This run uses the IHP SG13G2 PDK with a modified .lib file. The gates' delay, capacitance and power values were changed, so the results differ from those of the original IHP SG13G2. The other PDK files (.lef, .gds, wire RC) are unchanged.

<file path="config.mk">
export PLATFORM = ihp-sg13g2
export DESIGN_NAME = alu_uart_rx
export DESIGN_NICKNAME = d
export VERILOG_FILES = /design/src/rtl/config_pkg.sv /design/src/rtl/sync_2ff.sv /design/src/rtl/alu_uart_rx.sv
export SDC_FILE = /design/constraint.sdc
export NUM_CORES = 1
export LEC_CHECK = 0
export ABC_AREA = 0
export BUFFER_PORTS_ARGS = -buffer_cell sg13g2_buf_1
export CAP_MARGIN = 10
export CORE_MARGIN = 20
export CORE_UTILIZATION = 40
export CTS_BUF_LIST = sg13g2_buf_8
export CTS_CLUSTER_SIZE = 8
export DETAILED_ROUTE_END_ITERATION = 7
export LIB_FILES = /design/modified/sg13g2_stdcell_typ_1p20V_25C.lib
export MAX_ROUTING_LAYER = Metal4
export PLACE_DENSITY = 0.63
export SLEW_MARGIN = 20
export SYNTH_ARGS = -nofsm -noshare
export SYNTH_HDL_FRONTEND = slang
export SYNTH_SLANG_ARGS = --single-unit
</file>
<file path="constraint.sdc">
create_clock -name clk_i -period 2.4 [get_ports clk_i]
set_clock_uncertainty 0.05 [all_clocks]
set_input_delay 0.48 -clock clk_i [delete_from_list [all_inputs] [get_ports clk_i]]
set_output_delay 0.48 -clock clk_i [all_outputs]
set_load 0.005 [all_outputs]
</file>
<file path="src/rtl/config_pkg.sv">
// config_pkg: shared UART receiver types and constants for the ALU datapath.
package config_pkg;
    localparam int UART_PRESCALE_W = 16;
    localparam logic [UART_PRESCALE_W-1:0] UART_PRESCALE_MIN = 16'd4;
    localparam int UART_DATA_WIDTH = 8;
    typedef enum logic [1:0] {IDLE, START, DATA, STOP} uart_rx_state_e;
endpackage

</file>
<file path="src/rtl/sync_2ff.sv">
// sync_2ff: two-flop synchronizer for asynchronous inputs with a parameterized reset value.
module sync_2ff #(
    parameter int WIDTH = 1,
    parameter logic [WIDTH-1:0] RESET_VAL = '1
) (
    input  logic             clk_i,
    input  logic             rst_ni,
    input  logic [WIDTH-1:0] d_i,
    output logic [WIDTH-1:0] q_o
);
    logic [WIDTH-1:0] meta;
    always_ff @(posedge clk_i or negedge rst_ni) begin
        if (!rst_ni) begin
            meta <= RESET_VAL;
            q_o  <= RESET_VAL;
        end else begin
            meta <= d_i;
            q_o  <= meta;
        end
    end
endmodule

</file>
<file path="src/rtl/alu_uart_rx.sv">
// alu_uart_rx: 8N1 UART receiver with programmable bit period and a one-entry
// valid/ready holding register; flags frame and overrun errors.
module alu_uart_rx import config_pkg::*; #(
    parameter int DATA_WIDTH = UART_DATA_WIDTH
) (
    input  logic                       clk_i,
    input  logic                       rst_ni,
    input  logic                       rxd_i,
    input  logic [UART_PRESCALE_W-1:0] prescale_i,
    output logic [DATA_WIDTH-1:0]      m_axis_tdata_o,
    output logic                       m_axis_tvalid_o,
    input  logic                       m_axis_tready_i,
    output logic                       busy_o,
    output logic                       frame_error_o,
    output logic                       overrun_error_o
);
    localparam int IDX_W = DATA_WIDTH > 1 ? $clog2(DATA_WIDTH) : 1;
    logic rxd_s, rxd_prev, start_det, tick, deliver;
    uart_rx_state_e state;
    logic [UART_PRESCALE_W-1:0] p_q, cnt, p_clamp;
    logic [IDX_W-1:0] idx;
    logic [DATA_WIDTH-1:0] shreg;

    sync_2ff #(.WIDTH(1), .RESET_VAL(1'b1)) u_sync (
        .clk_i (clk_i),
        .rst_ni(rst_ni),
        .d_i   (rxd_i),
        .q_o   (rxd_s)
    );

    assign p_clamp   = prescale_i < UART_PRESCALE_MIN ? UART_PRESCALE_MIN : prescale_i;
    assign start_det = rxd_prev & ~rxd_s;
    assign tick      = cnt == '0;
    assign deliver   = state == STOP && tick && rxd_s;
    assign busy_o    = state != IDLE;

    always_ff @(posedge clk_i or negedge rst_ni) begin
        if (!rst_ni) begin
            rxd_prev        <= 1'b1;
            state           <= IDLE;
            p_q             <= '0;
            cnt             <= '0;
            idx             <= '0;
            shreg           <= '0;
            m_axis_tdata_o  <= '0;
            m_axis_tvalid_o <= 1'b0;
            frame_error_o   <= 1'b0;
            overrun_error_o <= 1'b0;
        end else begin
            rxd_prev        <= rxd_s;
            frame_error_o   <= 1'b0;
            overrun_error_o <= 1'b0;
            // Start detection needs a fresh 1->0 edge, so a line stuck low never re-arms.
            case (state)
                IDLE: if (start_det) begin
                    state <= START;
                    p_q   <= p_clamp;
                    cnt   <= (p_clamp >> 1) - 1'b1;
                end
                START: if (tick) begin
                    state <= rxd_s ? IDLE : DATA;
                    cnt   <= p_q - 1'b1;
                    idx   <= '0;
                end else cnt <= cnt - 1'b1;
                DATA: if (tick) begin
                    shreg[idx] <= rxd_s;
                    cnt        <= p_q - 1'b1;
                    idx        <= idx + 1'b1;
                    if (idx == IDX_W'(DATA_WIDTH - 1)) state <= STOP;
                end else cnt <= cnt - 1'b1;
                STOP: if (tick) begin
                    state         <= IDLE;
                    frame_error_o <= ~rxd_s;
                end else cnt <= cnt - 1'b1;
                default: state <= IDLE;
            endcase
            // A full register accepting in the same cycle counts as free.
            if (deliver) begin
                if (!m_axis_tvalid_o || m_axis_tready_i) begin
                    m_axis_tdata_o  <= shreg;
                    m_axis_tvalid_o <= 1'b1;
                end else overrun_error_o <= 1'b1;
            end else if (m_axis_tready_i) m_axis_tvalid_o <= 1'b0;
        end
    end
endmodule
</file>
<file path="ihp-sg13g2_excerpts/config.mk">
# From ihp-sg13g2/config.mk (excerpt)
# The design's config.mk overrides what is set with ?=.
export DONT_USE_CELLS += \
sg13g2_lgcp_1 \
sg13g2_sighold \
sg13g2_slgcp_1 \
sg13g2_dfrbp_2
export IO_PLACER_V ?= Metal2
export IO_PLACER_H ?= Metal3
export MIN_ROUTING_LAYER    ?= Metal2
export MAX_ROUTING_LAYER    ?= Metal5
</file>
<file path="ihp-sg13g2_excerpts/tech.lef">
# From ihp-sg13g2/lef/sg13g2_tech.lef (excerpt)
LAYER Metal1
  TYPE ROUTING ;
  DIRECTION HORIZONTAL ;
  PITCH 0.42 ;
  WIDTH 0.16 ;
END Metal1
LAYER Metal2
  TYPE ROUTING ;
  DIRECTION VERTICAL ;
  PITCH 0.48 ;
  WIDTH 0.20 ;
END Metal2
LAYER Metal3
  TYPE ROUTING ;
  DIRECTION HORIZONTAL ;
  PITCH 0.42 ;
  WIDTH 0.20 ;
END Metal3
LAYER Metal4
  TYPE ROUTING ;
  DIRECTION VERTICAL ;
  PITCH 0.48 ;
  WIDTH 0.20 ;
END Metal4
LAYER Metal5
  TYPE ROUTING ;
  DIRECTION HORIZONTAL ;
  PITCH 0.42 ;
  WIDTH 0.20 ;
END Metal5
# From ihp-sg13g2/lef/sg13g2_stdcell.lef (excerpt)
SITE CoreSite
  CLASS CORE ;
  SIZE 0.48 BY 3.78 ;
END CoreSite
</file>
<file path="ihp-sg13g2_excerpts/setRC.tcl">
# From ihp-sg13g2/setRC.tcl (excerpt)
# kohm/um and pF/um, for estimates until the routed wires are extracted.
set_layer_rc -layer Metal2 -resistance 2.53519E-03 -capacitance 1.69121E-04
set_layer_rc -layer Metal3 -resistance 1.54329E-03 -capacitance 1.82832E-04
set_layer_rc -layer Metal4 -resistance 6.31424E-04 -capacitance 1.66454E-04
set_layer_rc -layer Metal5 -resistance 6.84051E-04 -capacitance 8.57431E-05
set_wire_rc -signal -resistance 2.07259E-03 -capacitance 1.73072E-04
set_wire_rc -clock -resistance 2.48603E-03 -capacitance 1.44812E-04
</file>
<file path="ihp-sg13g2_excerpts/modified/cells.lib">
/* Modified .lib (not the original IHP SG13G2 values) */
/* Excerpt of the modified library that the flow read. It holds, for a selection of cell families,
   the type with the most total area after synthesis of the first run. Some cells of the worst setup
   path after synthesis of the first run are included. Some of that path's arcs have their delay
   table, with only the index points near the path's slews and loads. Where several tables fit an
   arc's edges, the slowest sets its delay; tables that set no delay on this path are left out. The
   other tables are samples, cut to their first index points. Other cells, attributes and tables are
   omitted. */
/* /design/modified/sg13g2_stdcell_typ_1p20V_25C.lib (modified) */
library (sg13g2_stdcell_typ_1p20V_25C) {
  delay_model : table_lookup;
  capacitive_load_unit (1,pf);
  leakage_power_unit : "1pW";
  time_unit : "1ns";
  voltage_unit : "1V";
  nom_voltage : 1.2;
  power_lut_template (POWER_7x7ds1) {
    variable_1 : input_transition_time;
    variable_2 : total_output_net_capacitance;
  }
  lu_table_template (TIMING_DELAY_7x7ds1) {
    variable_1 : input_net_transition;
    variable_2 : total_output_net_capacitance;
  }
  power_lut_template (passive_POWER_7x1ds1) {
    variable_1 : input_transition_time;
  }
  cell (sg13g2_a21oi_1) {
    area : 9.072;
    cell_leakage_power : 123.635;
    pin (Y) {
      direction : "output";
      function : "!((A1*A2)+B1)";
      timing () {
        related_pin : "A1";
        timing_sense : negative_unate;
        timing_type : combinational;
        cell_rise (TIMING_DELAY_7x7ds1) {
          index_1 ("0.0186, 0.0966, 0.174");
          index_2 ("0.001, 0.0234");
          values ( \
            "0.0614524, 0.234101", \
            "0.0951686, 0.276622", \
            "0.113625, 0.312372" \
          );
        }
      }
    }
    pin (A1) {
      direction : "input";
      capacitance : 0.00283308;
      rise_capacitance : 0.00280676;
      fall_capacitance : 0.0028594;
    }
    pin (A2) {
      direction : "input";
      capacitance : 0.00286652;
      rise_capacitance : 0.00291007;
      fall_capacitance : 0.00282297;
    }
    pin (B1) {
      direction : "input";
      capacitance : 0.00270559;
      rise_capacitance : 0.00277187;
      fall_capacitance : 0.00263932;
    }
  }
  cell (sg13g2_and2_1) {
    area : 9.072;
    cell_leakage_power : 136.234;
    pin (X) {
      direction : "output";
      function : "(A*B)";
    }
    pin (A) {
      direction : "input";
      capacitance : 0.00277139;
      rise_capacitance : 0.00277336;
      fall_capacitance : 0.00276941;
    }
    pin (B) {
      direction : "input";
      capacitance : 0.00276437;
      rise_capacitance : 0.00282256;
      fall_capacitance : 0.00270619;
    }
  }
  cell (sg13g2_and4_1) {
    area : 14.5152;
    pin (X) {
      direction : "output";
      function : "(A*B*C*D)";
      timing () {
        related_pin : "C";
        timing_sense : positive_unate;
        timing_type : combinational;
        cell_rise (TIMING_DELAY_7x7ds1) {
          index_1 ("0.0186, 0.0966, 0.174");
          index_2 ("0.001, 0.0234");
          values ( \
            "0.229294, 0.369927", \
            "0.277135, 0.418256", \
            "0.313598, 0.45666" \
          );
        }
      }
    }
    pin (A) {
      direction : "input";
      capacitance : 0.00258305;
      rise_capacitance : 0.00256848;
      fall_capacitance : 0.00259762;
    }
    pin (B) {
      direction : "input";
      capacitance : 0.00272041;
      rise_capacitance : 0.00275798;
      fall_capacitance : 0.00268283;
    }
    pin (C) {
      direction : "input";
      capacitance : 0.0027154;
      rise_capacitance : 0.00276312;
      fall_capacitance : 0.00266768;
    }
    pin (D) {
      direction : "input";
      capacitance : 0.00272407;
      rise_capacitance : 0.00278208;
      fall_capacitance : 0.00266605;
    }
  }
  cell (sg13g2_buf_1) {
    area : 7.2576;
    cell_leakage_power : 219.531;
    pin (X) {
      direction : "output";
      function : "A";
    }
    pin (A) {
      direction : "input";
      capacitance : 0.00203705;
      rise_capacitance : 0.00206346;
      fall_capacitance : 0.00201065;
    }
  }
  cell (sg13g2_buf_8) {
    area : 23.5872;
    pin (X) {
      direction : "output";
      function : "A";
      timing () {
        related_pin : "A";
        timing_sense : positive_unate;
        timing_type : combinational;
        cell_rise (TIMING_DELAY_7x7ds1) {
          index_1 ("0.0186, 0.0966, 0.174");
          index_2 ("0.001, 0.1872, 0.312");
          values ( \
            "0.0826882, 0.190492, 0.255415", \
            "0.138644, 0.248189, 0.312891", \
            "0.175048, 0.287499, 0.352062" \
          );
        }
      }
    }
    pin (A) {
      direction : "input";
      capacitance : 0.0077092;
      rise_capacitance : 0.00783797;
      fall_capacitance : 0.00758045;
    }
  }
  cell (sg13g2_dfrbpq_1) {
    area : 48.9888;
    cell_leakage_power : 597.304;
    pin (Q) {
      direction : "output";
      function : "IQ";
      timing () {
        related_pin : "CLK";
        timing_sense : non_unate;
        timing_type : rising_edge;
        cell_fall (TIMING_DELAY_7x7ds1) {
          index_1 ("0.0186, 0.0966");
          index_2 ("0.001, 0.0234");
          values ( \
            "0.234513, 0.317859", \
            "0.291679, 0.375217" \
          );
        }
      }
    }
    pin (CLK) {
      direction : "input";
      capacitance : 0.00246502;
      rise_capacitance : 0.00264272;
      fall_capacitance : 0.00225769;
      internal_power () {
        rise_power (passive_POWER_7x1ds1) {
          index_1 ("0.0186, 0.0966, 0.174");
          values ( \
            "0.0203261, 0.0196153, 0.0196639" \
          );
        }
      }
    }
    pin (D) {
      direction : "input";
      capacitance : 0.00126346;
      rise_capacitance : 0.00125448;
      fall_capacitance : 0.00127245;
    }
    pin (RESET_B) {
      direction : "input";
      capacitance : 0.00452713;
      rise_capacitance : 0.00453597;
      fall_capacitance : 0.00451976;
    }
    ff (IQ,IQN) {
      clear : "RESET_B'";
      clocked_on : "CLK";
      next_state : "D";
    }
  }
  cell (sg13g2_inv_1) {
    area : 5.4432;
    cell_leakage_power : 112.776;
    pin (Y) {
      direction : "output";
      function : "!(A)";
      timing () {
        related_pin : "A";
        timing_sense : negative_unate;
        timing_type : combinational;
        cell_rise (TIMING_DELAY_7x7ds1) {
          index_1 ("0.0186, 0.0966, 0.174");
          index_2 ("0.001, 0.0234");
          values ( \
            "0.0269398, 0.111215", \
            "0.0521818, 0.166866", \
            "0.0647917, 0.210949" \
          );
        }
      }
    }
    pin (A) {
      direction : "input";
      capacitance : 0.00321154;
      rise_capacitance : 0.0032695;
      fall_capacitance : 0.0031536;
    }
  }
  cell (sg13g2_mux2_1) {
    area : 18.144;
    cell_leakage_power : 251.266;
    pin (X) {
      direction : "output";
      function : "(!S*A0)+(S*A1)";
      timing () {
        related_pin : "S";
        timing_sense : negative_unate;
        timing_type : combinational;
        when : "(A0 * !A1)";
        cell_rise (TIMING_DELAY_7x7ds1) {
          index_1 ("0.0186, 0.0966");
          index_2 ("0.001, 0.0234");
          values ( \
            "0.128274, 0.205132", \
            "0.165238, 0.242212" \
          );
        }
      }
      internal_power () {
        related_pin : "S";
        rise_power (POWER_7x7ds1) {
          index_1 ("0.0186, 0.0966, 0.174");
          index_2 ("0.001, 0.0234");
          values ( \
            "0.0143413, 0.0149426", \
            "0.014197, 0.0147678", \
            "0.0141477, 0.0146067" \
          );
        }
      }
    }
    pin (A0) {
      direction : "input";
      capacitance : 0.00219663;
      rise_capacitance : 0.00223018;
      fall_capacitance : 0.00216308;
    }
    pin (A1) {
      direction : "input";
      capacitance : 0.00227884;
      rise_capacitance : 0.00231225;
      fall_capacitance : 0.00224543;
    }
    pin (S) {
      direction : "input";
      capacitance : 0.00398974;
      rise_capacitance : 0.00402631;
      fall_capacitance : 0.00395318;
    }
  }
  cell (sg13g2_nand2_1) {
    area : 7.2576;
    cell_leakage_power : 160.866;
    pin (Y) {
      direction : "output";
      function : "!(A*B)";
    }
    pin (A) {
      direction : "input";
      capacitance : 0.0031168;
      rise_capacitance : 0.00316185;
      fall_capacitance : 0.00307176;
    }
    pin (B) {
      direction : "input";
      capacitance : 0.00321637;
      rise_capacitance : 0.00334371;
      fall_capacitance : 0.00308902;
    }
  }
  cell (sg13g2_nand4_1) {
    area : 10.8864;
    pin (Y) {
      direction : "output";
      function : "!(A*B*C*D)";
      timing () {
        related_pin : "D";
        timing_sense : negative_unate;
        timing_type : combinational;
        cell_fall (TIMING_DELAY_7x7ds1) {
          index_1 ("0.0186, 0.0966");
          index_2 ("0.001, 0.0234");
          values ( \
            "0.121946, 0.383508", \
            "0.159927, 0.426278" \
          );
        }
      }
    }
    pin (A) {
      direction : "input";
      capacitance : 0.00310071;
      rise_capacitance : 0.00313467;
      fall_capacitance : 0.00306675;
    }
    pin (B) {
      direction : "input";
      capacitance : 0.00325117;
      rise_capacitance : 0.00335554;
      fall_capacitance : 0.00314679;
    }
    pin (C) {
      direction : "input";
      capacitance : 0.0032714;
      rise_capacitance : 0.00338949;
      fall_capacitance : 0.0031533;
    }
    pin (D) {
      direction : "input";
      capacitance : 0.00323929;
      rise_capacitance : 0.00337097;
      fall_capacitance : 0.00310761;
    }
  }
  cell (sg13g2_nor2_1) {
    area : 7.2576;
    cell_leakage_power : 144.287;
    pin (Y) {
      direction : "output";
      function : "!(A+B)";
    }
    pin (A) {
      direction : "input";
      capacitance : 0.00297987;
      rise_capacitance : 0.00295194;
      fall_capacitance : 0.0030078;
    }
    pin (B) {
      direction : "input";
      capacitance : 0.00286068;
      rise_capacitance : 0.00293291;
      fall_capacitance : 0.00278843;
    }
  }
  cell (sg13g2_nor3_2) {
    area : 16.3296;
    pin (Y) {
      direction : "output";
      function : "!(A+B+C)";
      timing () {
        related_pin : "A";
        timing_sense : negative_unate;
        timing_type : combinational;
        cell_rise (TIMING_DELAY_7x7ds1) {
          index_1 ("0.0186, 0.0966");
          index_2 ("0.001, 0.0468, 0.078");
          values ( \
            "0.0816899, 0.32118, 0.48184", \
            "0.111022, 0.353189, 0.51443" \
          );
        }
      }
    }
    pin (A) {
      direction : "input";
      capacitance : 0.0056445;
      rise_capacitance : 0.00558003;
      fall_capacitance : 0.00570896;
    }
    pin (B) {
      direction : "input";
      capacitance : 0.00563676;
      rise_capacitance : 0.00563515;
      fall_capacitance : 0.00563837;
    }
    pin (C) {
      direction : "input";
      capacitance : 0.00546041;
      rise_capacitance : 0.00562829;
      fall_capacitance : 0.00529253;
    }
  }
  cell (sg13g2_o21ai_1) {
    area : 9.072;
    cell_leakage_power : 158.3;
    pin (Y) {
      direction : "output";
      function : "!((A1+A2)*B1)";
      timing () {
        related_pin : "A1";
        timing_sense : negative_unate;
        timing_type : combinational;
        cell_rise (TIMING_DELAY_7x7ds1) {
          index_1 ("0.0186, 0.0966, 0.174");
          index_2 ("0.001, 0.0234, 0.039");
          values ( \
            "0.0634994, 0.212446, 0.314435", \
            "0.0905809, 0.24323, 0.345488", \
            "0.10819, 0.269577, 0.372209" \
          );
        }
      }
      internal_power () {
        related_pin : "B1";
        rise_power (POWER_7x7ds1) {
          index_1 ("0.0186, 0.0966, 0.174");
          index_2 ("0.001, 0.0234");
          values ( \
            "0.00217494, 0.00283448", \
            "0.00197797, 0.00253137", \
            "0.0021684, 0.00234559" \
          );
        }
      }
    }
    pin (A1) {
      direction : "input";
      capacitance : 0.00380985;
      rise_capacitance : 0.00391452;
      fall_capacitance : 0.00370518;
    }
    pin (A2) {
      direction : "input";
      capacitance : 0.00377488;
      rise_capacitance : 0.00398612;
      fall_capacitance : 0.00356364;
    }
    pin (B1) {
      direction : "input";
      capacitance : 0.00362688;
      rise_capacitance : 0.00372857;
      fall_capacitance : 0.00352519;
    }
  }
  cell (sg13g2_or4_1) {
    area : 14.5152;
    cell_leakage_power : 156.377;
    pin (X) {
      direction : "output";
      function : "(A+B+C+D)";
      timing () {
        related_pin : "A";
        timing_sense : positive_unate;
        timing_type : combinational;
        cell_rise (TIMING_DELAY_7x7ds1) {
          index_1 ("0.0186, 0.0966");
          index_2 ("0.001, 0.0234");
          values ( \
            "0.086464, 0.175604", \
            "0.141606, 0.230551" \
          );
        }
      }
    }
    pin (A) {
      direction : "input";
      capacitance : 0.00217379;
      rise_capacitance : 0.00218486;
      fall_capacitance : 0.00216273;
    }
    pin (B) {
      direction : "input";
      capacitance : 0.00209761;
      rise_capacitance : 0.00212709;
      fall_capacitance : 0.00206813;
    }
    pin (C) {
      direction : "input";
      capacitance : 0.00207009;
      rise_capacitance : 0.00211291;
      fall_capacitance : 0.00202727;
    }
    pin (D) {
      direction : "input";
      capacitance : 0.00200112;
      rise_capacitance : 0.00208872;
      fall_capacitance : 0.00191353;
    }
  }
  cell (sg13g2_xnor2_1) {
    area : 14.5152;
    cell_leakage_power : 424.592;
    pin (Y) {
      direction : "output";
      function : "!(A^B)";
      timing () {
        related_pin : "A";
        timing_sense : non_unate;
        timing_type : combinational;
        cell_rise (TIMING_DELAY_7x7ds1) {
          index_1 ("0.0186, 0.0966");
          index_2 ("0.001, 0.0234, 0.039");
          values ( \
            "0.0810502, 0.277758, 0.411757", \
            "0.122087, 0.325689, 0.46023" \
          );
        }
      }
    }
    pin (A) {
      direction : "input";
      capacitance : 0.00657749;
      rise_capacitance : 0.00661633;
      fall_capacitance : 0.00653866;
    }
    pin (B) {
      direction : "input";
      capacitance : 0.00595332;
      rise_capacitance : 0.00597824;
      fall_capacitance : 0.0059284;
    }
  }
}
</file>
The following results are with the modified .lib, not the original.
Cells and area after synthesis of the first run, for the excerpt's cell types
Instances and area: dfrbpq_1 (number 59, area 2890.3 um^2); o21ai_1 (number 57, area 517.1 um^2); mux2_1 (number 24, area 435.5 um^2); nor2_1 (number 31, area 225.0 um^2); buf_1 (number 30, area 217.7 um^2); nand2_1 (number 29, area 210.5 um^2); a21oi_1 (number 22, area 199.6 um^2); xnor2_1 (number 11, area 159.7 um^2); inv_1 (number 23, area 125.2 um^2); or4_1 (number 6, area 87.1 um^2); nand4_1 (number 7, area 76.2 um^2); buf_8 (number 3, area 70.8 um^2); and2_1 (number 4, area 36.3 um^2); nor3_2 (number 1, area 16.3 um^2); and4_1 (number 1, area 14.5 um^2); types not in the excerpt (16) (number 110, area 1177.3 um^2); total (number 418, area 6459.0 um^2).

Slew, load and delay along the worst setup path after synthesis of the first run
No wires, ideal clock.

Path type: flip-flop to flip-flop. Launch clock arrival: 0.0000 ns.

Arc by arc: dfrbpq_1 (pins CLK->Q, transitions rise->fall, input transition 0.0000 ns, fanout 1, load 0.0076 pF, arc delay 0.2454 ns, output arrival 0.2454 ns); buf_8 (pins A->X, transitions fall->fall, input transition 0.0507 ns, fanout 6, load 0.0204 pF, arc delay 0.1261 ns, output arrival 0.3715 ns); nor3_2 (pins A->Y, transitions fall->rise, input transition 0.0360 ns, fanout 5, load 0.0156 pF, arc delay 0.1649 ns, output arrival 0.5363 ns); and4_1 (pins C->X, transitions rise->rise, input transition 0.1624 ns, fanout 1, load 0.0078 pF, arc delay 0.3517 ns, output arrival 0.8880 ns); buf_8 (pins A->X, transitions rise->rise, input transition 0.1002 ns, fanout 6, load 0.0206 pF, arc delay 0.1519 ns, output arrival 1.0399 ns); nand4_1 (pins D->Y, transitions rise->fall, input transition 0.0408 ns, fanout 5, load 0.0144 pF, arc delay 0.2897 ns, output arrival 1.3297 ns); nand2b_1 (pins A_N->Y, transitions fall->fall, input transition 0.2887 ns, fanout 3, load 0.0085 pF, arc delay 0.2469 ns, output arrival 1.5766 ns); nand2b_1 (pins A_N->Y, transitions fall->fall, input transition 0.1070 ns, fanout 1, load 0.0032 pF, arc delay 0.1573 ns, output arrival 1.7338 ns); buf_4 (pins A->X, transitions fall->fall, input transition 0.0594 ns, fanout 8, load 0.0316 pF, arc delay 0.1530 ns, output arrival 1.8869 ns); mux2_1 (pins S->X, transitions fall->rise, input transition 0.0589 ns, fanout 1, load 0.0012 pF, arc delay 0.1482 ns, output arrival 2.0351 ns).

Data arrival time: 2.0351 ns. Data required time: 2.1691 ns. Path slack: 0.1340 ns.

The following results are with the modified .lib, not the original.
==> run summary, run 1 <==
### Run status
* complete, but fails checks — run status
* max-fanout violations — failing checks

### Global route
* 0 — antenna violations before repair
* 17 — pin count of the biggest net entering global routing
* 9.001% — global routing usage summed across all routing layers
* 3290 — vias in the first global route
* 0 — leftover overflow at the end of global routing
* 21050 microns — first-pass GRT wire length

### Floorplanning
* 32 — total I/O pin count
* 42.14% — effective utilization at floorplan
* 0.02791 sq mm — die area
* 32 — Rows
* 0.01533 sq mm — core box area
* 0 — number of tap cells added at floorplan
* 167.1 microns — chip height
* 167.1 microns — die span in x

### Synthesis
* sg13g2_dfrbpq_1 — leading cell type by number of instances after synthesis
* 44.75% — Seq/Total Area, Yosys
* 418 — Post-Synthesis Cells
* 15.45 sq um — average cell area after synthesis
* sg13g2_dfrbpq_1 — Primary FF master, synth
* 44.75% — top-area cell type share of the netlist area
* 31 — Unique masters post-synth
* 59 — number of synthesized register bits
* 0.006459 sq mm — Synth Cell Area
* 1 — number of synthesis warnings
* 438 — net count after synthesis
* sg13g2_dfrbpq_1 (45%), sg13g2_o21ai_1 (8.0%), sg13g2_mux2_1 (6.7%) — cells taking the most area after synthesis
* sg13g2_dfrbpq_1 (59), sg13g2_o21ai_1 (57), sg13g2_nor2_1 (31), sg13g2_buf_1 (30), sg13g2_nand2_1 (29) — most frequent cells after synthesis
* sg13g2_dfrbpq_1 — largest area contributor in the synthesized netlist

### Placed design
* -0.03961 ns — worst slack at placement
* 31 — count of input and output buffers
* 10220 microns — half-perimeter wire length after placement
* 0.6087 — routability congestion estimate from global placement
* 0.006920 sq mm — placed standard-cell area

### Critical path
* 0.37 ns — Crit path largest cell delay
* nor4_2, and4_1, nand4_1, buf_1, nand2_2, buf_8, nor2_1, a221oi_1 — worst path cell trace
* register — critical path startpoint category
* 8 — biggest fanout along the worst timing path
* register — sort of element at the end of the critical path
* sg13g2_and4_1 — slowest CP cell
* 2.44 ns — required time of the worst setup path
* 2.32 ns — data arrival time of the critical path
* register to register — type of the worst setup path

### Detailed routing
* 13070 microns — post-detailed-routing wire length
* 0 — count of unresolved DRC violations after routing
* 25.97 microns — routed length per instance
* 469 microns — Metal4 WL
* 4 — length of the first detailed-routing pass in iterations
* 0 — post-route ant nets
* 5929 microns — Metal3 wirelength from detailed routing
* 3264 — via count
* 6.489 — via count normalized by instance count
* 234 — violation count after the first detailed-routing iteration
* 6666 microns — wire length on Metal2

### Timing
* 94.80% — period utilisation layout
* 0.1248 ns — smallest setup slack after layout
* 2.275 ns — Tmin final
* 1 — number of max-fanout violations in the final report
* 82.24% — tightest slew margin relative to the limit
* 0 ns — summed negative setup slack over all endpoints
* 0 — max-slew violation total from the final report
* 439.5 MHz — highest clock rate
* 0 — setup violators final
* 0.4452 ns — actual transition at the worst max-transition pin
* false — RSZ-0062 raised after global routing
* 0 — final hold viol count
* 0.2497 ns — Fin Hold WS

### Final layout
* 6.958% — share of final-layout standard cells stronger than drive strength 1
* 14.66% — relative area change from synthesis to final layout
* 520 — total number of nets in the final design
* 0.007406 sq mm — design area
* 0 — Ant. Diodes

### Pwr
* 5.029 mW — post-layout power
* 679.0 mW/mm^2 — power density over the cells
* 4.243 mW — cell internal pwr
* 15.62% — switching portion of total power
* 15.5% — Logic pwr share
* 696.5 nW — leakage
* 9.204 mV — peak ir drop on the vdd network
* 23.1% — part of the total power dissipated in the clock network
* 0.7854 mW — switching power total
* 61.4% — portion of total power attributed to sequential cells

### Clock network
* 0.04 ns — clock transition at the registers of the reported paths
* 0.34 ns — clock latency reported for the late side of the worst-skew pair
* sg13g2_buf_8 — clock root buffer
* built — clock tree from TritonCTS
* 4 — total number of H-tree levels
* 59 — number of sinks handled by clock tree synthesis
* 2 — Max Buffers Root-to-Sink
* 17 — CTS Buf Count
* 0 — number of buffers inserted by hold repair at cts

### Hold path
* register to register — class of the most critical hold timing path

### Flow run
* 0 — max-capacitance violation count

sequential cells by signal, indices dropped and copies added, names as in the netlist:
| signal | count |
|---|---|
| state | 2 |
| shreg | 8 |
| u_sync.meta | 1 |
| frame_error_o | 1 |
| overrun_error_o | 1 |
| rxd_prev | 1 |
| u_sync.q_o | 1 |
| cnt | 16 |
| p_q | 16 |
| m_axis_tdata_o | 8 |
| idx | 3 |
| m_axis_tvalid_o | 1 |
worst max-delay path, delay by kind of cell, from the launching register on:
kind                   cells  cell delay [ns]
buffers and inverters      2             0.41
AOI/OAI and AO/OA          1             0.20
and+or+nand+nor            5             1.07
DFF                        1             0.32
power groups by stage:
stage	clock [mW]	combinational [mW]	sequential, mW
after global placement	0	0.748	3.11
after CTS	1.18	0.760	3.08
after floorplan	0	0.594	3.07
after detailed placement	0	0.756	3.12
after global routing	1.22	0.854	3.10
final	1.16	0.778	3.09
area by class of cell:
| type | instances | area, sq um |
|---|---|---|
| clock buffers | 17 | 401.0 |
| clock inverters | 5 | 27.22 |
| fillers | 913 | 7922 |
| inverters | 23 | 125.2 |
| multi-input cells | 301 | 3152 |
| flip-flops and latches | 59 | 2890 |
| repair buffers | 98 | 811.0 |
logic make-up (layout without fill, tap and decap cells):
logic type | count (synthesis) | in the layout | synth area share [%]
flops | 59 | 59 | 44.75
compound gates | 96 | 96 | 14.41
mux | 24 | 24 | 6.742
buf+inv | 58 | 143 | 6.770
xor+xnor | 18 | 18 | 4.045
simple gates | 163 | 163 | 23.29
layer usage:
layer | up-vias | GRT usage, % | share of wire, %
Metal1 | 1684 | - | -
Metal2 | 1510 | 16.01 | 51
Metal3 | 70 | 10.53 | 45
Metal4 | 0 | 0 | 3.6
Metal5 | - | - | 0
what timing repair did:
action / 4_1_cts / 5_1_grt
setup buffers: 0 / 4
gates cloned: 0 / 0
endpoints found under the setup margin: 3 / 33
pin swaps: 1 / 4
resized for setup: 0 / 5
stage by stage:
stage / instances / utilization [%]
after floorplan: 418 / -
after global routing: 503 / 48.32
final: 503 / 48.32
after global placement: 477 / 45.15
after CTS: 499 / 47.94
after detailed placement: 477 / 45.15
cells in the final DEF (no fill, tap or decap), types with 2 or more instances in the layout:
cell type | synthesis | routed
sg13g2_nand3b_1 | 2 | 2
sg13g2_a22oi_1 | 7 | 7
sg13g2_buf_1 | 30 | 86
sg13g2_or2_1 | 6 | 6
sg13g2_a21o_1 | 4 | 4
sg13g2_or3_1 | 2 | 2
sg13g2_a21oi_1 | 22 | 22
sg13g2_xnor2_1 | 11 | 11
sg13g2_nand2_1 | 29 | 28
sg13g2_xor2_1 | 7 | 7
sg13g2_and2_1 | 4 | 4
sg13g2_nor2b_1 | 9 | 9
sg13g2_nor2_1 | 31 | 31
sg13g2_nor4_2 | 2 | 3
sg13g2_nand4_1 | 7 | 7
sg13g2_or4_1 | 6 | 6
sg13g2_buf_2 | 1 | 6
sg13g2_nor4_1 | 18 | 17
sg13g2_a221oi_1 | 6 | 6
sg13g2_inv_1 | 23 | 28
sg13g2_mux2_1 | 24 | 24
sg13g2_nand2b_1 | 10 | 9
sg13g2_o21ai_1 | 57 | 57
sg13g2_buf_8 | 3 | 22
sg13g2_nand3_1 | 14 | 14
sg13g2_nor3_1 | 20 | 20
sg13g2_dfrbpq_1 | 59 | 59
final timing paths:
check                             from    endpoint  slack, ns  cells past startpoint
min reg2reg                u_sync.meta  u_sync.q_o       0.25                      0
max in group asynchronous       rst_ni     p_q[10]       1.04                      3
min in group asynchronous       rst_ni      cnt[4]       0.67                      1
max                             cnt[4]     cnt[13]       0.12                      8
max reg2reg                     cnt[4]     cnt[13]       0.12                      8
min                        u_sync.meta  u_sync.q_o       0.25                      0
Note: power is estimated with default switching activity, not from simulation.
==> inputs of run 2 (changes only) <==
--- a/config.mk
+++ b/config.mk
@@ -16,6 +16,8 @@
 export LIB_FILES = /design/modified/sg13g2_stdcell_typ_1p20V_25C.lib
 export MAX_ROUTING_LAYER = Metal4
 export PLACE_DENSITY = 0.63
+export REMOVE_ABC_BUFFERS = 1
+export SETUP_SLACK_MARGIN = 0.2
 export SLEW_MARGIN = 20
 export SYNTH_ARGS = -nofsm -noshare
 export SYNTH_HDL_FRONTEND = slang
The following results are with the modified .lib, not the original.
==> run 2 against run 1 <==
Net effect: the run still ends with max-fanout violations unresolved; critical path type unchanged; flip-flop and latch count is the same; count of clock-buffer cells in the layout is the same; maximum frequency grew 3.0%; via count grew 2.7%; hold slack lost 0.00068 ns; first-iteration DRC count shrank 12%; die area is the same; clock power is essentially flat; final cell count grew 3.0%; register-to-register slack gained 0.07 ns; critical endpoint is now cnt[7]; power grew 0.86%; final area grew 4.2%.
==> run summary, run 2 (synthesized netlist as in run 1, its figures left out) <==
### Placed design
* 0.6255 — routability congestion estimate from global placement, +2.8%
* 0.03174 ns — worst slack at placement, +0.07136 ns
* 31 — count of input and output buffers, unchanged
* 10220 microns — half-perimeter wire length after placement, about the same

### Global route
* 20410 microns — first-pass GRT wire length, -3.0%
* 8.773% — global routing usage summed across all routing layers, -0.23 points
* 17 — pin count of the biggest net entering global routing, unchanged
* 0 — antenna violations before repair, unchanged
* 3243 — vias in the first global route, -1.4%
* 0 — leftover overflow at the end of global routing, unchanged

### Critical path
* 2.31 ns — data arrival time of the critical path, about the same
* register — critical path startpoint category
* 0.19 ns — setup slack, reg-to-reg, +0.07 ns
* cnt[7] — Crit Reg-Reg Endpoint
* 10 — FF-to-FF path depth, +2
* register — sort of element at the end of the critical path
* cnt[5] — Worst Setup SP
* cnt[5] — startpoint of the most critical register-to-register path
* cnt[7] — end of the critical path
* 2.50 ns — required time of the worst setup path, +0.06 ns
* 5 — biggest fanout along the worst timing path, -3
* register to register — type of the worst setup path

### Floorplanning
* 167.1 microns — die span in x, unchanged
* 42.14% — effective utilization at floorplan, unchanged
* 167.1 microns — chip height, unchanged
* 32 — Rows, unchanged
* 0.02791 sq mm — die area, unchanged
* 32 — total I/O pin count, unchanged
* 0.01533 sq mm — core box area, unchanged
* 0 — number of tap cells added at floorplan, unchanged

### Final layout
* sg13g2_buf_1 (93), sg13g2_o21ai_1 (57), sg13g2_dfrbpq_1 (57) — highest-count cells in the layout ignoring fill and taps
* 885 — # fillers, -3.1%
* 0 — Ant. Diodes, unchanged
* 0.003237 sq mm — area used by multi-input combinational logic, +2.7%
* cnt (16), p_q (16) — Top Registers
* 535 — total number of nets in the final design, +2.9%
* 0.002894 sq mm — area of all sequential standard cells, +0.13%
* sg13g2_buf_1 — commonest non-fill, non-tap cell in the layout
* 11.39% — share of final-layout standard cells stronger than drive strength 1, +4.4 points
* 19.49% — relative area change from synthesis to final layout

### Timing
* 0.1900 ns — smallest setup slack after layout, +0.06522 ns
* 0 — final hold viol count, unchanged
* 0.4353 ns — actual transition at the worst max-transition pin, -0.009897 ns
* true — RSZ-0062 raised after global routing
* 452.5 MHz — highest clock rate, +3.0%
* 82.64% — tightest slew margin relative to the limit, +0.39 points
* 2.210 ns — Tmin final, -0.06522 ns
* 0 — max-slew violation total from the final report, unchanged
* 92.08% — period utilisation layout, -2.7 points
* 0.2490 ns — Fin Hold WS, -0.0006750 ns
* 0 — setup violators final, unchanged
* 1 — number of max-fanout violations in the final report, unchanged

### Pwr
* 61.0% — portion of total power attributed to sequential cells, -0.4 points
* 657.2 mW/mm^2 — power density over the cells, -3.2%
* 22.9% — part of the total power dissipated in the clock network, -0.2 points
* 15.59% — switching portion of total power, -0.027 points
* 16.1% — Logic pwr share, +0.6 points
* 4.281 mW — cell internal pwr, +0.89%
* 0.7908 mW — switching power total, +0.68%
* 10.97 mV — peak ir drop on the vdd network, +19%
* 689.5 nW — leakage, -1.0%

### Clock network
* 0.04 ns — clock transition at the registers of the reported paths, about the same
* 17 — CTS Buf Count, unchanged
* 59 — number of sinks handled by clock tree synthesis, unchanged
* sg13g2_buf_8 — clock root buffer
* 2 — Max Buffers Root-to-Sink, unchanged
* 0.34 ns — clock latency reported for the late side of the worst-skew pair, about the same
* 4 — total number of H-tree levels, unchanged
* built — clock tree from TritonCTS

### Detailed routing
* Metal4 — highest metal used
* 0 — post-route ant nets, unchanged
* 4 — length of the first detailed-routing pass in iterations, unchanged
* 5773 microns — Metal3 wirelength from detailed routing, -2.6%
* 6541 microns — wire length on Metal2, -1.9%
* 13170 microns — post-detailed-routing wire length, +0.82%
* 6.469 — via count normalized by instance count, -0.31%
* 25.43 microns — routed length per instance, -2.1%
* 0 — count of unresolved DRC violations after routing, unchanged
* 858 microns — Metal4 WL, +83%
* 3351 — via count, +2.7%
* 206 — violation count after the first detailed-routing iteration, -12%

### Hold path
* 2 — Worst Hold Depth, +2
* primary input to register — class of the most critical hold timing path

### Run status
* max-fanout violations — failing checks
* complete, but fails checks — run status

### Flow run
* 0 — max-capacitance violation count, unchanged

[run 2: cell count changes in the layout (fill, tap and decap cells not counted), moves of 2 or more]
cell,before,now
sg13g2_nor2_1,31,27
sg13g2_dfrbpq_1,59,57
sg13g2_buf_1,86,93
sg13g2_nor3_2,1,4
sg13g2_buf_2,6,9
sg13g2_buf_8,22,26
sg13g2_nor4_2,3,7
sg13g2_dfrbpq_2,0,2
sg13g2_nor2_2,0,4
sg13g2_nor4_1,17,13
sg13g2_nor3_1,20,17
[run 2: layout make-up]
| class | count | area share [%] |
|---|---|---|
| inverters | 23 | 1.693 |
| clock buffers | 17 | 5.195 |
| flip-flops and latches | 59 | 37.49 |
| repair buffers | 113 | 13.33 |
| clock inverters | 5 | 0.3526 |
| multi-input cells | 301 | 41.94 |
[run 2: how the worst min path moves through the flow]
stage                      startpoint          end  slack, ns
after floorplan           u_sync.meta   u_sync.q_o       0.23
after global placement    u_sync.meta   u_sync.q_o       0.24
after detailed placement  u_sync.meta   u_sync.q_o       0.24
after CTS                       rxd_i  u_sync.meta       0.24
after global routing            rxd_i  u_sync.meta       0.23
final                           rxd_i  u_sync.meta       0.25
[run 2: layer usage]
metal   up-vias  global-route usage (%)
Metal4        0                  0.2406
Metal1     1721                       -
Metal3      111                   10.10
Metal2     1519                   15.57
Metal5        -                       -
[run 2: power groups by stage]
stage	registers [mW]	logic [mW]	clock network [mW]
2_1_floorplan	3.11	0.478	0
3_3_place_gp	3.11	0.728	0
3_5_place_dp	3.11	0.737	0
4_1_cts	3.09	0.749	1.17
5_1_grt	3.11	0.898	1.21
6_report	3.09	0.818	1.16
[run 2: critical path: stages, from the launching register on]
cell and delay, ns:
sg13g2_dfrbpq_2 0.30, sg13g2_nor4_2 0.24, sg13g2_and4_1 0.37, sg13g2_nand4_1 0.19, sg13g2_buf_1 0.17, sg13g2_buf_2 0.14
sg13g2_nand2_2 0.12, sg13g2_buf_8 0.19, sg13g2_buf_8 0.12, sg13g2_nand2_1 0.08, sg13g2_o21ai_1 0.05
[run 2: repair_timing]
item                       4_1_cts  5_1_grt
hold buffers                     0        0
pin swaps                        6       11
gates cloned                     0        0
setup endpoints to repair       25       37
hold endpoints to repair         0        0
resized for setup                3       39
setup buffers                    6        9
[run 2: stage by stage]
stage	instance area, sq um	util (%)	TNS (ns)	total power, mW	std cells
2_1_floorplan	6147	-	-3.984	3.589	383
3_3_place_gp	6887	44.93	0	3.836	481
3_5_place_dp	6887	44.93	0	3.852	481
4_1_cts	7392	48.22	0	5.009	509
5_1_grt	7718	50.36	0	5.217	518
6_report	7718	50.36	0	5.072	518
==> inputs of run 3 (changes only) <==
--- a/config.mk
+++ b/config.mk
@@ -5,7 +5,7 @@
 export SDC_FILE = /design/constraint.sdc
 export NUM_CORES = 1
 export LEC_CHECK = 0
-export ABC_AREA = 0
+export ABC_AREA = 1
 export BUFFER_PORTS_ARGS = -buffer_cell sg13g2_buf_1
 export CAP_MARGIN = 10
 export CORE_MARGIN = 20
The following results are with the modified .lib, not the original.
==> run 3 against run 2 <==
Net effect: sequential power rose by 7.8%; maximum frequency shrank 16%; wire length down 0.99%; the run ends with max-fanout violations, negative setup slack unresolved; largest power group unchanged; core utilization rose by 3.6 points; first-iteration DRC count is 28% lower; critical endpoint is now shreg[6]; via count is 3.4% higher; combinational power rose by 99%; hold slack worse by 0.0033 ns; clock power hardly changed; largest cell class unchanged.
==> run summary, run 3 <==
### Global route
* 0 — antenna violations before repair, unchanged
* 8.918% — global routing usage summed across all routing layers, +0.15 points
* 3491 — vias in the first global route, +7.6%
* 17 — pin count of the biggest net entering global routing, unchanged
* 20810 microns — first-pass GRT wire length, +1.9%
* 0 — leftover overflow at the end of global routing, unchanged

### Critical path
* 2.74 ns — data arrival time of the critical path, +0.43 ns
* 2.50 ns — required time of the worst setup path, about the same
* 6 — biggest fanout along the worst timing path, +1
* register — critical path startpoint category
* register to register — type of the worst setup path
* register — sort of element at the end of the critical path
* -0.24 ns — setup slack, reg-to-reg, -0.43 ns

### Clock network
* 2 — Max Buffers Root-to-Sink, unchanged
* 17 — CTS Buf Count, unchanged
* 0 — number of buffers inserted by hold repair at cts, unchanged
* 0.04 ns — clock transition at the registers of the reported paths, about the same
* 0.34 ns — clock latency reported for the late side of the worst-skew pair, about the same
* sg13g2_buf_8 — clock root buffer
* 4 — total number of H-tree levels, unchanged
* 59 — number of sinks handled by clock tree synthesis, unchanged
* built — clock tree from TritonCTS

### Final layout
* cnt (16), p_q (16) — Top Registers
* sg13g2_buf_1 — commonest non-fill, non-tap cell in the layout
* 641 — total number of nets in the final design, +20%
* sg13g2_buf_1 (117), sg13g2_nor2_1 (81), sg13g2_dfrbpq_1 (58) — highest-count cells in the layout ignoring fill and taps
* 624 — fin cells, +20%
* 0 — Ant. Diodes, unchanged
* 53.97% — Layout Utilization, +3.6 points
* 28.06% — relative area change from synthesis to final layout
* 16.67% — share of final-layout standard cells stronger than drive strength 1, +5.3 points

### Detailed routing
* 393 microns — Metal4 WL, -54%
* 3464 — via count, +3.4%
* 0 — post-route ant nets, unchanged
* 7198 microns — wire length on Metal2, +10%
* 4 — length of the first detailed-routing pass in iterations, unchanged
* 13040 microns — post-detailed-routing wire length, -0.99%
* 148 — violation count after the first detailed-routing iteration, -28%
* 5450 microns — Metal3 wirelength from detailed routing, -5.6%
* 5.551 — via count normalized by instance count, -14%
* 0 — count of unresolved DRC violations after routing, unchanged
* 20.90 microns — routed length per instance, -18%

### Floorplanning
* 0 — number of tap cells added at floorplan, unchanged
* 167.1 microns — die span in x, unchanged
* 32 — total I/O pin count, unchanged
* 167.1 microns — chip height, unchanged
* 32 — Rows, unchanged
* 42.14% — effective utilization at floorplan, unchanged
* 0.01533 sq mm — core box area, unchanged
* 0.02791 sq mm — die area, unchanged

### Placed design
* 31 — count of input and output buffers, unchanged
* -0.2318 ns — worst slack at placement, -0.2636 ns
* 576 — placed cells, +20%
* 0.6054 — routability congestion estimate from global placement, -3.2%
* 9599 microns — half-perimeter wire length after placement, -6.0%

### Timing
* -0.2360 ns — smallest setup slack after layout, -0.4260 ns
* 39 — setup violators final, +39
* 86.19% — tightest slew margin relative to the limit, +3.6 points
* 0 — max-slew violation total from the final report, unchanged
* 109.8% — period utilisation layout, +18 points
* 0.3462 ns — actual transition at the worst max-transition pin, -0.08910 ns
* 0 — final hold viol count, unchanged
* 379.4 MHz — highest clock rate, -16%
* true — RSZ-0062 raised after global routing
* 2.636 ns — Tmin final, +0.4260 ns
* 1 — number of max-fanout violations in the final report, unchanged
* -5.921 ns — summed negative setup slack over all endpoints, -5.921 ns

### Flow run
* 0 — max-capacitance violation count, unchanged

### Pwr
* 658.9 nW — leakage, -4.4%
* 19.34% — switching portion of total power, +3.7 points
* 26.6% — Logic pwr share, +11 points
* 54.3% — portion of total power attributed to sequential cells, -6.7 points
* 8.901 mV — peak ir drop on the vdd network, -19%
* 1.184 mW — switching power total, +50%
* 740.3 mW/mm^2 — power density over the cells, +13%
* 4.939 mW — cell internal pwr, +15%
* 19.1% — part of the total power dissipated in the clock network, -3.8 points

### Synthesis
* sg13g2_dfrbpq_1 — largest area contributor in the synthesized netlist
* 0.006459 sq mm — Synth Cell Area, unchanged
* 44.75% — Seq/Total Area, Yosys, about the same
* 13.46 sq um — average cell area after synthesis, -13%
* simple AND/OR/NAND/NOR gates — dominant combinational cell family by area after synthesis
* 12.72% — compound-gate portion of the synthesized area, -1.7 points
* 4.719% — xor and xnor fraction of the mapped netlist area, +0.67 points
* sg13g2_nor2_1 — leading cell type by number of instances after synthesis
* 1 — number of synthesis warnings, unchanged
* 0.5618% — mux contribution to synthesized area, -6.2 points
* sg13g2_nor2_1 (93), sg13g2_nand2_1 (69), sg13g2_dfrbpq_1 (59), sg13g2_inv_1 (54), sg13g2_o21ai_1 (54) — most frequent cells after synthesis
* 44.75% — top-area cell type share of the netlist area, about the same
* 59 — number of synthesized register bits, unchanged
* 26 — Unique masters post-synth, -16%
* sg13g2_dfrbpq_1 — Primary FF master, synth
* 480 — Post-Synthesis Cells, +15%
* sg13g2_dfrbpq_1 (45%), sg13g2_nor2_1 (10%), sg13g2_nand2_1 (7.8%) — cells taking the most area after synthesis
* 29.94% — fraction of the mapped netlist area in simple logic gates, +6.7 points

### Run status
* complete, but fails checks — run status
* max-fanout violations, negative setup slack — failing checks

### Hold path
* primary input to register — class of the most critical hold timing path

run 3: logic make-up (layout without fill, tap and decap cells):
group           Yosys count  after routing
simple gates            236            236
compound gates           89             89
buf+inv                  73            217
flops                    59             59
xor+xnor                 21             21
mux                       2              2
run 3: critical path, stage by stage, from the launching register on:
cell and delay, ns:
sg13g2_dfrbpq_1 0.29, sg13g2_inv_2 0.06, sg13g2_nand3_1 0.18, sg13g2_nor4_2 0.20, sg13g2_nand3_1 0.24, sg13g2_nor4_2 0.19, sg13g2_nand3_1 0.20, sg13g2_buf_1 0.17
sg13g2_nor3_2 0.15, sg13g2_buf_8 0.19, sg13g2_nand2_2 0.12, sg13g2_buf_1 0.17, sg13g2_nor3_2 0.09, sg13g2_nor2_1 0.07, sg13g2_nor2_1 0.07
run 3: path summary, 6_finish.rpt:
path	end	cells after the start	from
max	shreg[6]	14	cnt[2]
min	u_sync.meta	2	rxd_i
max reg2reg	shreg[6]	14	cnt[2]
min reg2reg	u_sync.q_o	0	u_sync.meta
max in group asynchronous	p_q[5]	3	rst_ni
min in group asynchronous	u_sync.meta	1	rst_ni
run 3: layout make-up:
type	instances	area [sq um]
fillers	894	7056
multi-input cells	348	3311
flip-flops and latches	59	2892
repair buffers	140	1332
clock buffers	17	401.0
inverters	55	308.4
clock inverters	5	27.22
run 3: what timing repair did:
item,CTS,global route
pin swaps,9,16
cloned,0,0
gates resized for setup,35,42
setup endpoints to repair,40,40
setup buffers,14,12
run 3: routing by layer:
layer | part of all wire [%] | global-route usage (%) | up-vias
Metal2 | 55 | 16.39 | 1518
Metal1 | - | - | 1879
Metal4 | 3.0 | 0 | 0
Metal5 | 0 | - | -
Metal3 | 42 | 10.03 | 67
run 3: per-stage QoR:
stage                     hold slack, ns  power, mW  cell area [sq um]
final                             0.2458      6.123               8272
after global routing              0.2247      6.356               8272
after CTS                         0.2243      5.942               7914
after detailed placement          0.2341      4.676               7194
after global placement            0.2324      4.649               7194
after floorplan                   0.2321      4.186               6292
run 3: power groups by stage:
stage                     Sequential, mW  Combinational, mW  Clock, mW
after floorplan                     3.32              0.864          0
after global placement              3.34               1.31          0
after detailed placement            3.34               1.33          0
after CTS                           3.32               1.43       1.19
after global routing                3.35               1.78       1.23
final                               3.33               1.63       1.17
